`src/rtl/vga_timing_gen.sv`:
```
// ---------------------------------------------------------------------------
// vga_timing_gen
//
// Parametrised VGA raster engine. A clock divider produces a pixel strobe
// (pix_ce). Horizontal and vertical counters run on that strobe and are
// decoded into the active, hsync and vsync regions. A registered output stage
// drives rgb/hs/vs/de one pixel after the counters. rgb comes from one of four
// sources, and the source is latched once per frame.
//
// Ports:
//   clk16M       system clock
//   rst          asynchronous reset, active-low
//   mode         source select: 0 pix_in, 1 colour bars, 2 checkerboard,
//                3 solid colour (sampled at the first pixel of each frame)
//   solid_color  colour used in mode 3
//   pix_in       external pixel used in mode 0, sampled while pix_req is high
//   pix_req      high in the clk16M cycle in which pix_in is sampled
//   x, y         current horizontal / vertical counter values
//   rgb          pixel output, zero while blanked, channel order {R,G,B}
//   hs, vs       horizontal / vertical sync with programmable polarity
//   de           data enable, aligned with rgb
//   frame_start  one-cycle pulse coincident with the first active pixel
// ---------------------------------------------------------------------------
module vga_timing_gen #(
  parameter int H_ACTIVE = 640,
  parameter int H_FP     = 16,
  parameter int H_SYNC   = 96,
  parameter int H_BP     = 48,
  parameter int V_ACTIVE = 480,
  parameter int V_FP     = 10,
  parameter int V_SYNC   = 2,
  parameter int V_BP     = 33,
  parameter bit HS_POL   = 1'b0,
  parameter bit VS_POL   = 1'b0,
  parameter int CLK_DIV  = 1,
  parameter int COLOR_W  = 6,
  parameter int CHK_LOG  = 3,
  parameter int CW       = 11
) (
  input  logic               clk16M,
  input  logic               rst,
  input  logic [1:0]         mode,
  input  logic [COLOR_W-1:0] solid_color,
  input  logic [COLOR_W-1:0] pix_in,
  output logic               pix_req,
  output logic [CW-1:0]      x,
  output logic [CW-1:0]      y,
  output logic [COLOR_W-1:0] rgb,
  output logic               hs,
  output logic               vs,
  output logic               de,
  output logic               frame_start
);

  typedef enum logic [1:0] {
    SRC_PIX   = 2'd0,
    SRC_BARS  = 2'd1,
    SRC_CHECK = 2'd2,
    SRC_SOLID = 2'd3
  } src_e;

  localparam int H_TOTAL = H_ACTIVE + H_FP + H_SYNC + H_BP;
  localparam int V_TOTAL = V_ACTIVE + V_FP + V_SYNC + V_BP;
  localparam int DIV_W   = (CLK_DIV > 1) ? $clog2(CLK_DIV) : 1;
  localparam int CH_W    = COLOR_W / 3;

  localparam logic [DIV_W-1:0] DIV_LAST = DIV_W'(CLK_DIV - 1);
  localparam logic [CW-1:0]    H_LAST   = CW'(H_TOTAL - 1);
  localparam logic [CW-1:0]    V_LAST   = CW'(V_TOTAL - 1);
  localparam logic [CW-1:0]    H_ACT    = CW'(H_ACTIVE);
  localparam logic [CW-1:0]    V_ACT    = CW'(V_ACTIVE);
  localparam logic [CW-1:0]    HS_START = CW'(H_ACTIVE + H_FP);
  localparam logic [CW-1:0]    HS_END   = CW'(H_ACTIVE + H_FP + H_SYNC);
  localparam logic [CW-1:0]    VS_START = CW'(V_ACTIVE + V_FP);
  localparam logic [CW-1:0]    VS_END   = CW'(V_ACTIVE + V_FP + V_SYNC);

  logic [DIV_W-1:0]   div;
  logic               pix_ce;
  logic [CW-1:0]      hcnt;
  logic [CW-1:0]      vcnt;
  logic               origin;
  logic               active;
  logic               hs_raw;
  logic               vs_raw;
  src_e               mode_q;
  src_e               mode_cur;
  logic [2:0]         bar_idx;
  logic [COLOR_W-1:0] src_rgb;

  // ---------------------------------------------------------------------
  // Pixel strobe divider. With CLK_DIV=1 the divider stays at 0 and pix_ce
  // is permanently high.
  // ---------------------------------------------------------------------
  assign pix_ce = (div == DIV_LAST);

  // NOTE: every register is assigned with <= so that all of them sample
  // values from before the clock edge, whatever order the blocks run in.
  always_ff @(posedge clk16M or negedge rst) begin
    if (!rst) begin
      div <= '0;
    end else if (pix_ce) begin
      div <= '0;
    end else begin
      div <= div + DIV_W'(1);
    end
  end

  // ---------------------------------------------------------------------
  // Raster counters
  // ---------------------------------------------------------------------
  always_ff @(posedge clk16M or negedge rst) begin
    if (!rst) begin
      hcnt <= '0;
      vcnt <= '0;
    end else if (pix_ce) begin
      if (hcnt == H_LAST) begin
        hcnt <= '0;
        vcnt <= (vcnt == V_LAST) ? '0 : vcnt + CW'(1);
      end else begin
        hcnt <= hcnt + CW'(1);
      end
    end
  end

  assign x      = hcnt;
  assign y      = vcnt;
  assign origin = (hcnt == '0) && (vcnt == '0);
  assign active = (hcnt < H_ACT) && (vcnt < V_ACT);
  assign hs_raw = (hcnt >= HS_START) && (hcnt < HS_END);
  assign vs_raw = (vcnt >= VS_START) && (vcnt < VS_END);

  // At the frame origin mode_q is being loaded in this same cycle. The
  // incoming mode is forwarded so that the first pixel of the frame already
  // uses the new source. Everywhere else the latched mode is used, so a
  // change in the middle of a frame does not show until the next frame.
  assign mode_cur = origin ? src_e'(mode) : mode_q;

  assign pix_req = pix_ce && active && (mode_cur == SRC_PIX);

  // ---------------------------------------------------------------------
  // Colour bar index: b = floor(hcnt*8 / H_ACTIVE). This is found by
  // comparing hcnt against the constant thresholds ceil(k*H_ACTIVE/8). The
  // thresholds rise with k, so the last one that is met gives the index.
  // ---------------------------------------------------------------------
  // NOTE: every variable written in an always_comb gets a default value
  // first, so that no path can leave it unassigned and infer a latch.
  always_comb begin
    bar_idx = 3'd0;
    for (int k = 1; k < 8; k++) begin
      if (hcnt >= CW'((k * H_ACTIVE + 7) / 8)) begin
        bar_idx = 3'(k);
      end
    end
  end

  always_comb begin
    src_rgb = '0;
    case (mode_cur)
      SRC_PIX:   src_rgb = pix_in;
      SRC_BARS:  src_rgb = {{CH_W{bar_idx[2]}}, {CH_W{bar_idx[1]}},
                            {CH_W{bar_idx[0]}}};
      SRC_CHECK: src_rgb = {COLOR_W{hcnt[CHK_LOG] ^ vcnt[CHK_LOG]}};
      SRC_SOLID: src_rgb = solid_color;
      default:   src_rgb = '0;
    endcase
  end

  // ---------------------------------------------------------------------
  // Output stage: one pixel of latency behind the counters. It is loaded
  // only on pix_ce, so the outputs hold between strobes. frame_start is
  // evaluated on every clock so that it lasts exactly one clk16M cycle.
  // ---------------------------------------------------------------------
  always_ff @(posedge clk16M or negedge rst) begin
    if (!rst) begin
      mode_q      <= SRC_PIX;
      de          <= 1'b0;
      hs          <= ~HS_POL;
      vs          <= ~VS_POL;
      rgb         <= '0;
      frame_start <= 1'b0;
    end else begin
      frame_start <= pix_ce && origin;
      if (pix_ce) begin
        if (origin) begin
          mode_q <= mode_cur;
        end
        de  <= active;
        hs  <= hs_raw ? HS_POL : ~HS_POL;
        vs  <= vs_raw ? VS_POL : ~VS_POL;
        rgb <= active ? src_rgb : '0;
      end
    end
  end

endmodule

```
`config.mk`:
```
export PLATFORM = asap7
export DESIGN_NAME = vga_timing_gen
export DESIGN_NICKNAME = d
export VERILOG_FILES = /design/src/rtl/vga_timing_gen.sv
export SDC_FILE = /design/constraint.sdc
export NUM_CORES = 1
export LEC_CHECK = 0
export ABC_AREA = 1
export BUFFER_PORTS_ARGS = -buffer_cell BUFx2_ASAP7_75t_R
export CELL_PAD_IN_SITES_DETAIL_PLACEMENT = 2
export CELL_PAD_IN_SITES_GLOBAL_PLACEMENT = 2
export CORE_AREA = 1.5 1.5 13.7 11.5
export CORNER = WC
export CTS_CLUSTER_DIAMETER = 8
export CTS_CLUSTER_SIZE = 30
export DETAILED_ROUTE_END_ITERATION = 12
export DIE_AREA = 0 0 15.2 13
export GPL_TIMING_DRIVEN = 0
export PLACE_DENSITY = 0.76
export SETUP_SLACK_MARGIN = 20.0
export SLEW_MARGIN = 20
export SYNTH_ARGS = -nofsm -noshare
export SYNTH_HDL_FRONTEND = slang
export SYNTH_SLANG_ARGS = --single-unit
```
`constraint.sdc`:
```
# times in ps, capacitances in fF
create_clock -name clk16M -period 1225 [get_ports clk16M]
set_input_delay 367.5 -clock clk16M [delete_from_list [all_inputs] [get_ports clk16M]]
set_output_delay 367.5 -clock clk16M [all_outputs]
set_load 0.5 [all_outputs]
```
After elaboration in Yosys (flattened, before gate mapping) --
Cells that the tools add are included.
Word-level totals: output and inout port bits 33, input port bits 16, register bits 35, logic and storage cells 59
Operators by class: reduce and logical (&&, ||, !) cells 12, order comparisons 13, add/subtract/negate cells 3, equality and inequality tests 5, multiplexer cells 15, bitwise gates (word level) 2
Operators by type and width (number):
- $ge A11 B9 Y1 const B | 4
- $pmux W6 S4 | 1
- $add A11 B1 Y11 const B | 2
- $eq A11 B10 Y1 const B | 2
- $ge A11 B10 Y1 const B | 2
- $ge A11 B8 Y1 const B | 2
- $logic_not A11 Y1 | 2
- $lt A11 B10 Y1 const B | 2
- $lt A11 B9 Y1 const B | 2
- $mux W11 | 2
- $mux W3 | 6
- $ge A11 B7 Y1 const B | 1
- $logic_and A1 B1 Y1 | 7
- $mux W6 | 1
- $eq A2 B2 Y1 const B | 2
- $mux W1 | 4
- $reduce_and A2 Y1 | 2
- $eq A2 B1 Y1 const B | 1
- $logic_not A2 Y1 | 1
- $mux W2 | 1
- $add A1 B1 Y1 const B | 1
- $not A1 Y1 | 1
- $xor A1 B1 Y1 | 1

Logic depth before layout (Yosys ltp) --
Gate-level depths: netlist (run 1).
word-level depth 10, depth in mapped cells 10, depth with buffers taken out 9

Least setup slack after synthesis (run 1) --
No wires, ideal clock.
path type input port to output port, start point input port mode[1], end point output port pix_req, path buffers 0, data arrival time 501.7 ps, data required time 857.5 ps, stages on the path 4, path slack 355.8 ps, cells stage by stage INVx1 -> NAND3x2 -> NAND2x2 -> AND3x1
Between the ends: cells in the longest elaborated chain, start to end 3
RTL lines:
- start: declaration | RTL line 42 | input logic [1:0] mode,
- $mux W2 | RTL line 136 | assign mode_cur = origin ? src_e'(mode) : mode_q;
- $logic_not A2 Y1 | RTL line 138 | assign pix_req = pix_ce && active && (mode_cur == SRC_PIX);
- $logic_and A1 B1 Y1 | RTL line 138
- end: declaration | RTL line 45 | output logic pix_req,
Every way passes these cells.

Final worst setup path (run 1) --
Ends and elaborated chain as after synthesis.

==> reports/metrics.cfg, run 1 <==
[drt]
m2_length_um=332
drc=0
m3_length_um=346
wirelength_um=751
vias=2341
drt-initial-drc-count=51
dr_wl_m4_um=42
wl_per_cell_um=1.81
dr.pass1.iters=2
antenna_left=0
viasPerCell=5.64

[synthesis]
ys.flop_type=DFFASRHQNx1
synth-simple-area-share_pct=30.8
yosysTopAreaCellShare_pct=36.9
syn_inst=253
ys_types=33
synthArstFlopShare_pct=100
synth_seq_area_share_pct=36.9
ys_ff_latch=34
synth.area.top_cells=DFFASRHQNx1 37%, XOR2x2 6.4%, AOI21x1 6.0%
synth_area_leader_cell=DFFASRHQNx1
netlist_area_um2=34.9
yosysMostFrequentCell=INVx1
synth_fa_ha_area_share_pct=0
synth-xor-area-share_pct=6.89
ys.warnings.count=1
syn_area_per_cell_um2=0.138
synth_compound_area_share_pct=14.7
synth_comb_area_leader=simple AND/OR/NAND/NOR gates
synth_top_cells_by_count=44 x INVx1, 34 x DFFASRHQNx1, 20 x NOR2x1, 18 x AOI21x1, 16 x NAND2x1

[worst_setup_path]
r2r_cells=9
crit_top_cell=BUFx2
r2r-start=y[10]
critPathMaxStageDelay_ps=46
path_class=in2out
rr_endpoint=rgb[4]
cp_top_family=simple AND/OR/NAND/NOR gates
reg2reg_slack_ps=746
worst_setup_path_end_kind=output port
crit_fanout=6
crit_required_ps=858
cp_data_arrival_time_ps=565
crit_slowest_cell=AND3x1
crit_chain=BUFx2, INVx1, NAND3x2, NAND2x2, AND3x1, BUFx2
start_kind=input port
cp.buffers_inverters=3

[timing]
setup_ws_ps=292
hold_viol=0
tns_ps=0
final_max_slew_viol_count=0
fmax_mhz=1070
finalCriticalPeriod_ps=933
rsz0062_at_grt=false
worst-slew-pin-transition_ps=110
setup_viol=0
fin_crit_sh_pct=76.1
finClkSkew_ps=4.76
relSlewSlack_pct=65.6

[cells_and_area]
drive_gt1_share_pct=35.0
num_antenna_cells=0
fin_util_pct=36.4
final_cells=415
finish.net_count=359
multi_input_area_um2=18.3
area_growth_pct=23.0
ff_latch_area_um2=12.9
fillCellCount=724

[die]
start_util_pct=29.6
die_y_um=13
pin_count=49
die_width_um=15.2
num_rows=36
die_area_um2=198
core_um2=118

[power]
powerDensity_mw_per_mm2=872
p_leak_nw=546
ir_drop_v=0.000288
power.total_w=0.0000375

[placement]
dp_cells=406
hpwl_um=611
place_congestion=0.503
dp_slack_ps=290
port_buffers=48

[flow_run]
max_cap_violations=0

[clock_tree]
postCtsSetupBuffers=0
hold_buffers=0
cts.sinks=34
numCtsBuffers=5
clockRootBuffer=BUFx4
clk_latency_ps=79
cts_tree=built
clk_pin_slew_ps=31
cts_max_level=2
cts_resized=0
clk_path_buf_depth=2

[global_routing]
grt_max_degree=35
grt_pass1_vias=2409
grt_overflow=0
track_usage_pct=4.85
grt_pass1_wl_um=1210

[hold_path]
min_from=x[0]
whs_path_depth=0
min_path_type=reg2reg
hold_path_end=x[0]

[run_status]
run_status=finished, final reports clean

-- stage by stage --
| step | cell area (um2) | hold slack [ps] |
|---|---|---|
| 2_1_floorplan | 36.4 | 87.6 |
| 3_3_place_gp | 42.0 | 91.9 |
| 3_5_place_dp | 42.0 | 93.1 |
| 4_1_cts | 42.6 | 93.7 |
| 5_1_grt | 43.0 | 95.8 |
| 6_report | 43.0 | 92.5 |
-- layout make-up --
| type | instances | area share [%] |
|---|---|---|
| repair buffers | 50 | 8.96 |
| well taps | 72 | 4.88 |
| tie cells | 34 | 3.46 |
| flip-flops and latches | 34 | 30.0 |
| plain buffers | 10 | 3.29 |
| multi-input cells | 158 | 42.5 |
| clock buffers | 7 | 1.53 |
| inverters | 50 | 5.36 |
-- metal layers --
layer  GRT usage [%]  share of wire [%]  up-vias
M6                 0                  0        0
M2              11.0                 44     1291
M4              1.85                5.6       37
M3              9.41                 46       79
M5              1.41                3.9        0
M1                 -                  -      934
M7                 0                  0        -
-- flip-flops by register name, indices dropped and copies added, names as in the netlist --
| register | flops |
|---|---|
| frame_start | 1 |
| de | 1 |
| rgb | 6 |
| mode_q | 2 |
| y | 11 |
| vs | 1 |
| hs | 1 |
| x | 11 |
-- cells in the final DEF, fill, tap and decap left out, drive strengths merged, types with 9 or more instances in the layout --
cell | Yosys | routed
TIEHI | 1 | 34
OAI21 | 15 | 15
AOI21 | 18 | 18
NAND2 | 26 | 26
NOR2 | 25 | 25
AND3 | 10 | 10
XOR2 | 14 | 14
NAND3 | 9 | 9
BUF | 10 | 67
AO21 | 9 | 9
INV | 50 | 50
DFFASRHQN | 34 | 34
AND2 | 11 | 11
-- worst max path at each step --
| stage | startpoint | endpoint | depth (start not counted) |
|---|---|---|---|
| finish | mode[1] | pix_req | 6 |
| detailed placement | mode[1] | pix_req | 6 |
| global route | mode[1] | pix_req | 6 |
| CTS | mode[1] | pix_req | 6 |
| global placement | mode[1] | pix_req | 6 |
| floorplan | mode[1] | pix_req | 4 |
-- logic make-up (layout without fill, tap and decap cells) --
| family | after synthesis | in the layout |
|---|---|---|
| AO/OA/AOI/OAI | 46 | 46 |
| XOR/XNOR | 15 | 15 |
| buffers and inverters | 60 | 117 |
| flip-flops | 34 | 34 |
| other | 1 | 34 |
| AND/OR/NAND/NOR | 97 | 97 |
-- power by group --
group | total (W) | internal [W] | switching (W) | leakage, nW
clock | 0.0000152 | 0.00000700 | 0.00000821 | 10.1
sequential | 0.0000173 | 0.0000171 | 0.000000137 | 73.0
combinational | 0.00000495 | 0.00000174 | 0.00000275 | 463
Power figures use the tool's default switching activity.
==> inputs of run 2 (changes only) <==
PLACE_DENSITY = 0.78   (was 0.76)
clock period = 760 ps   (was 1225 ps; I/O delays follow)
==> run 2 against run 1 <==
Net effect: register-to-register slack got worse by 480 ps; routed wire length increased by 2.1%; final cell count increased by 1.2%; non-clock buffer count increased by 4; sequential power increased by 61%; die area unchanged; worst setup slack got worse by 250 ps; critical path type is now reg2out; critical endpoint unchanged; largest power group is now the clock network.
==> reports/metrics.cfg, run 2 (same netlist as run 1, synthesis figures left out) <==
[run_status]
run_status=finished, final reports clean

[worst_setup_path]
cp_data_arrival_time_ps=486  ; -79 ps
path_class=reg2out
crit_required_ps=532  ; -326 ps
start_kind=flop
worst_setup_path_end_kind=output port
crit_fanout=9  ; +3

[placement]
place_congestion=0.500  ; -0.74%
port_buffers=48  ; unchanged
hpwl_um=625  ; +2.4%
dpl_cell_area_um2=42.0  ; unchanged

[drt]
drt-initial-drc-count=54  ; +5.9%
dr.pass1.iters=3  ; +1
wirelength_um=767  ; +2.1%
antenna_left=0  ; unchanged
vias=2414  ; +3.1%
viasPerCell=5.75  ; +1.9%
drc=0  ; unchanged
wl_per_cell_um=1.83  ; +0.91%

[die]
num_rows=36  ; unchanged
start_util_pct=29.6  ; unchanged
die_width_um=15.2  ; unchanged
die_area_um2=198  ; unchanged
pin_count=49  ; unchanged
core_um2=118  ; unchanged
die_y_um=13  ; unchanged

[clock_tree]
clk_pin_slew_ps=33  ; +2 ps
cts_tree=built
cts_max_level=2  ; unchanged
numCtsBuffers=5  ; unchanged
cts.sinks=34  ; unchanged
clk_latency_ps=80  ; about the same
clk_path_buf_depth=2  ; unchanged
clockRootBuffer=BUFx4

[power]
ir_drop_v=0.000533  ; +85%
p_leak_nw=555  ; +1.7%
powerDensity_mw_per_mm2=1550  ; +78%

[flow_run]
max_cap_violations=0  ; unchanged

[cells_and_area]
stdcell_area_um2=43.4  ; +0.98%
drive_gt1_share_pct=35.9  ; +0.93 points
num_antenna_cells=0  ; unchanged
area_growth_pct=24.2
mostFrequentLayoutCells=54 x BUFx2, 44 x INVx1, 34 x DFFASRHQNx1, 34 x TIEHIx1, 20 x NOR2x1
finish.net_count=363  ; +1.1%
layout_commonest_cell=BUFx2
fillCellCount=720  ; -0.55%

[global_routing]
grt_max_degree=35  ; unchanged
grt_overflow=0  ; unchanged
grt_pass1_wl_um=1210  ; +0.50%
track_usage_pct=4.89  ; +0.043 points
grt_pass1_vias=2465  ; +2.3%

[timing]
final_max_slew_viol_count=0  ; unchanged
finClkSkew_ps=4.91  ; +0.152 ps
finalCriticalPeriod_ps=714
worst-slew-pin-transition_ps=167  ; +56.6 ps
rsz0062_at_grt=false
fin_crit_sh_pct=93.9
setup_viol=0  ; unchanged
relSlewSlack_pct=47.9  ; -18 points
tns_ps=0  ; unchanged
fmax_mhz=1400
hold_viol=0  ; unchanged

[hold_path]
min_path_type=reg2reg

-- run 2: cell count changes in the layout (fill, tap and decap cells not counted), sizes merged --
| cell | previous run | this run |
|---|---|---|
| BUF | 67 | 72 |
-- run 2: layout make-up --
class,instances,area (um2),area share [%]
multi-input cells,158,18.3,42.1
flip-flops and latches,34,12.9,29.7
plain buffers,10,1.41,3.26
well taps,72,2.10,4.84
clock buffers,8,0.962,2.22
repair buffers,54,3.97,9.14
inverters,50,2.30,5.31
tie cells,34,1.49,3.43
-- run 2: path summary, 6_finish.rpt --
kind                            start      end  slack [ps]  cells past startpoint
worst max-delay path             x[5]  pix_req          46                      9
worst min-delay path             x[0]     x[0]          92                      0
worst max register to register   x[5]   rgb[4]         265                     11
worst min register to register   x[0]     x[0]          92                      0
max in group asynchronous         rst       hs         506                      1
min in group asynchronous         rst     y[8]         168                      1
-- run 2: critical path, cell delays in order (launching register included) --
cell	delay, ps
DFFASRHQNx1	107
BUFx12f	41
NAND2x2	26
NOR2x2	29
AND2x4	36
NAND2x2	17
OAI21x1	21
NAND2x2	49
AND3x1	49
BUFx2	27
-- run 2: what timing repair did --
item / in CTS / in global routing
resized for setup: 0 / 0
endpoints found under the setup margin: 1 / 0
setup buffers: 6 / 0
hold buffers: 0 / 0
-- run 2: layer usage --
metal / up-vias / share of wire [%] / track usage, % / routed length, um
M1: 943 / - / - / -
M2: 1343 / 41 / 10.6 / 318
M3: 90 / 48 / 9.76 / 369
M4: 38 / 5.2 / 1.61 / 40
M5: 0 / 5.0 / 1.87 / 38
M6: 0 / 0 / 0 / 0
M7: - / 0 / 0 / 0
-- run 2: stage by stage --
stage	hold WS (ps)	setup slack (ps)	std cells	power (W)	utilization (%)
global route	95.0	26.1	420	0.0000701	36.8
global placement	92.2	103	406	0.0000359	35.5
finish	92.0	46.1	420	0.0000675	36.8
CTS	92.7	42.7	420	0.0000682	36.7
detailed placement	92.5	100	406	0.0000360	35.5
floorplan	87.6	158	286	0.0000328	-
-- run 2: report_power, final --
| part | switching (W) | total [W] | internal (W) |
|---|---|---|---|
| registers | 0.000000235 | 0.0000279 | 0.0000275 |
| logic | 0.00000436 | 0.00000734 | 0.00000251 |
| clock network | 0.0000142 | 0.0000323 | 0.0000180 |
==> inputs of run 3 (changes only) <==
CORE_AREA = 1 1 13.2 11   (was 1.5 1.5 13.7 11.5)
DIE_AREA = 0 0 14.2 12   (was 0 0 15.2 13)
==> run 3 against run 2 <==
Net effect: sequential power barely moved; sequential cell count unchanged; largest power group unchanged; first-iteration DRC count down 59%; clock power about the same; fmax decreased by 0.22%; non-clock buffer count is 2 higher; core utilization up 0.28 points; sequential share of layout area fell by 0.23 points; critical path type unchanged.
==> reports/metrics.cfg, run 3 (same netlist as run 1, synthesis figures left out) <==
[run_status]
run_status=finished, final reports clean

[cells_and_area]
area_growth_pct=25.2
num_antenna_cells=0  ; unchanged
fin_util_pct=37.0  ; +0.28 points
drive_gt1_share_pct=36.3  ; +0.37 points
mostFrequentLayoutCells=55 x BUFx2, 44 x INVx1, 34 x DFFASRHQNx1, 34 x TIEHIx1, 20 x NOR2x1
finish.net_count=365  ; +0.55%
layout_commonest_cell=BUFx2

[global_routing]
track_usage_pct=5.50  ; +0.61 points
grt_pass1_wl_um=1190  ; -2.1%
grt_pass1_vias=2460  ; -0.20%
grt_max_degree=35  ; unchanged
grt_overflow=0  ; unchanged

[timing]
relSlewSlack_pct=66.4  ; +18 points
tns_ps=0  ; unchanged
rsz0062_at_grt=false
fin_crit_sh_pct=94.1  ; +0.21 points
hold_viol=0  ; unchanged
finalCriticalPeriod_ps=715  ; +1.61 ps
finClkSkew_ps=5.63  ; +0.717 ps
final_max_slew_viol_count=0  ; unchanged
fmax_mhz=1400  ; -0.22%
setup_ws_ps=44.5  ; -1.61 ps
setup_viol=0  ; unchanged
worst-slew-pin-transition_ps=107  ; -59.2 ps

[worst_setup_path]
rr_endpoint=rgb[4]
path_class=reg2out
start_kind=flop
reg2reg_slack_ps=264  ; about the same
crit_path_end=pix_req
r2r_cells=11  ; unchanged
cp_data_arrival_time_ps=487  ; +2 ps
crit_fanout=9  ; unchanged
worst_setup_path_end_kind=output port
cp-startpoint=x[5]
r2r-start=x[5]
crit_required_ps=532  ; about the same

[placement]
dp_slack_ps=93.9  ; -6.59 ps
hpwl_um=595  ; -4.9%
place_congestion=0.500  ; about the same
port_buffers=48  ; unchanged

[clock_tree]
cts_tree=built
hold_buffers=0  ; unchanged
cts.sinks=34  ; unchanged
clockRootBuffer=BUFx4
clk_path_buf_depth=2  ; unchanged
cts_max_level=2  ; unchanged
clk_pin_slew_ps=33  ; about the same
numCtsBuffers=5  ; unchanged
clk_latency_ps=81  ; about the same

[drt]
dr.pass1.iters=2  ; -1
vias=2426  ; +0.50%
antenna_left=0  ; unchanged
drt-initial-drc-count=22  ; -59%
wirelength_um=743  ; -3.1%
drc=0  ; unchanged
viasPerCell=5.75  ; about the same
wl_per_cell_um=1.76  ; -3.6%

[flow_run]
max_cap_violations=0  ; unchanged

[die]
pin_count=49  ; unchanged
die_area_um2=170  ; -14%
die_y_um=12  ; -7.7%
start_util_pct=29.6  ; unchanged
num_rows=36  ; unchanged
core_um2=118  ; unchanged
die_width_um=14.2  ; -6.6%

[power]
ir_drop_v=0.000491  ; -7.8%
power.total_w=0.0000679  ; +0.69%
p_leak_nw=563  ; +1.3%
powerDensity_mw_per_mm2=1550  ; about the same

[hold_path]
whs_path_depth=0  ; unchanged
min_path_type=reg2reg

[run 3: changes by cell type in the layout (fill, tap and decap cells not counted), sizes merged]
cell  delta
BUF      +2
[run 3: repair_timing]
| item | CTS | global route |
|---|---|---|
| resized for setup | 0 | 0 |
| setup buffers | 6 | 0 |
| endpoints found under the setup margin | 1 | 0 |
[run 3: worst max-delay path: stages (launching register included)]
cell and delay [ps]:
DFFASRHQNx1 108, BUFx12f 41, NAND2x2 26, NOR2x2 27, AND2x4 36, NAND2x2 17, OAI21x1 21, NAND2x2 49
AND3x1 50, BUFx2 27
[run 3: how the worst min path moves through the flow]
stage	start	end	slack, ps
after floorplan	x[0]	x[0]	88
after global placement	x[0]	x[0]	92
after detailed placement	x[0]	x[0]	94
after CTS	x[0]	x[0]	95
after global routing	x[0]	x[0]	96
final	x[0]	x[0]	94
[run 3: through the flow]
step	area, um2	std cells	hold slack [ps]
CTS	43.4	420	94.8
floorplan	36.4	286	87.6
global placement	42.0	406	92.0
finish	43.7	422	94.0
detailed placement	42.0	406	94.0
global route	43.7	422	96.4
[run 3: report_power, final]
group          leakage, nW  switching [W]  internal, W
combinational          473     0.00000444   0.00000284
clock                 16.7      0.0000143    0.0000180
sequential            73.0    0.000000223    0.0000275
total                  563      0.0000190    0.0000484
[run 3: area by class of cell]
class | count | area (um2)
Fill cell | 716 | 74.4
Multi-Input combinational cell | 158 | 18.3
Sequential cell | 34 | 12.9
Timing Repair Buffer | 56 | 4.30
Inverter | 50 | 2.30
Tap cell | 72 | 2.10
Tie cell | 34 | 1.49
Buffer | 10 | 1.41
Clock buffer | 8 | 0.962
[run 3: routing by layer]
layer,track usage (%),routed length (um),up-vias
M1,-,-,947
M2,12.8,322,1364
M7,0,0,-
M5,1.58,27,0
M4,1.99,50,32
M3,10.7,343,83
M6,0,0,0
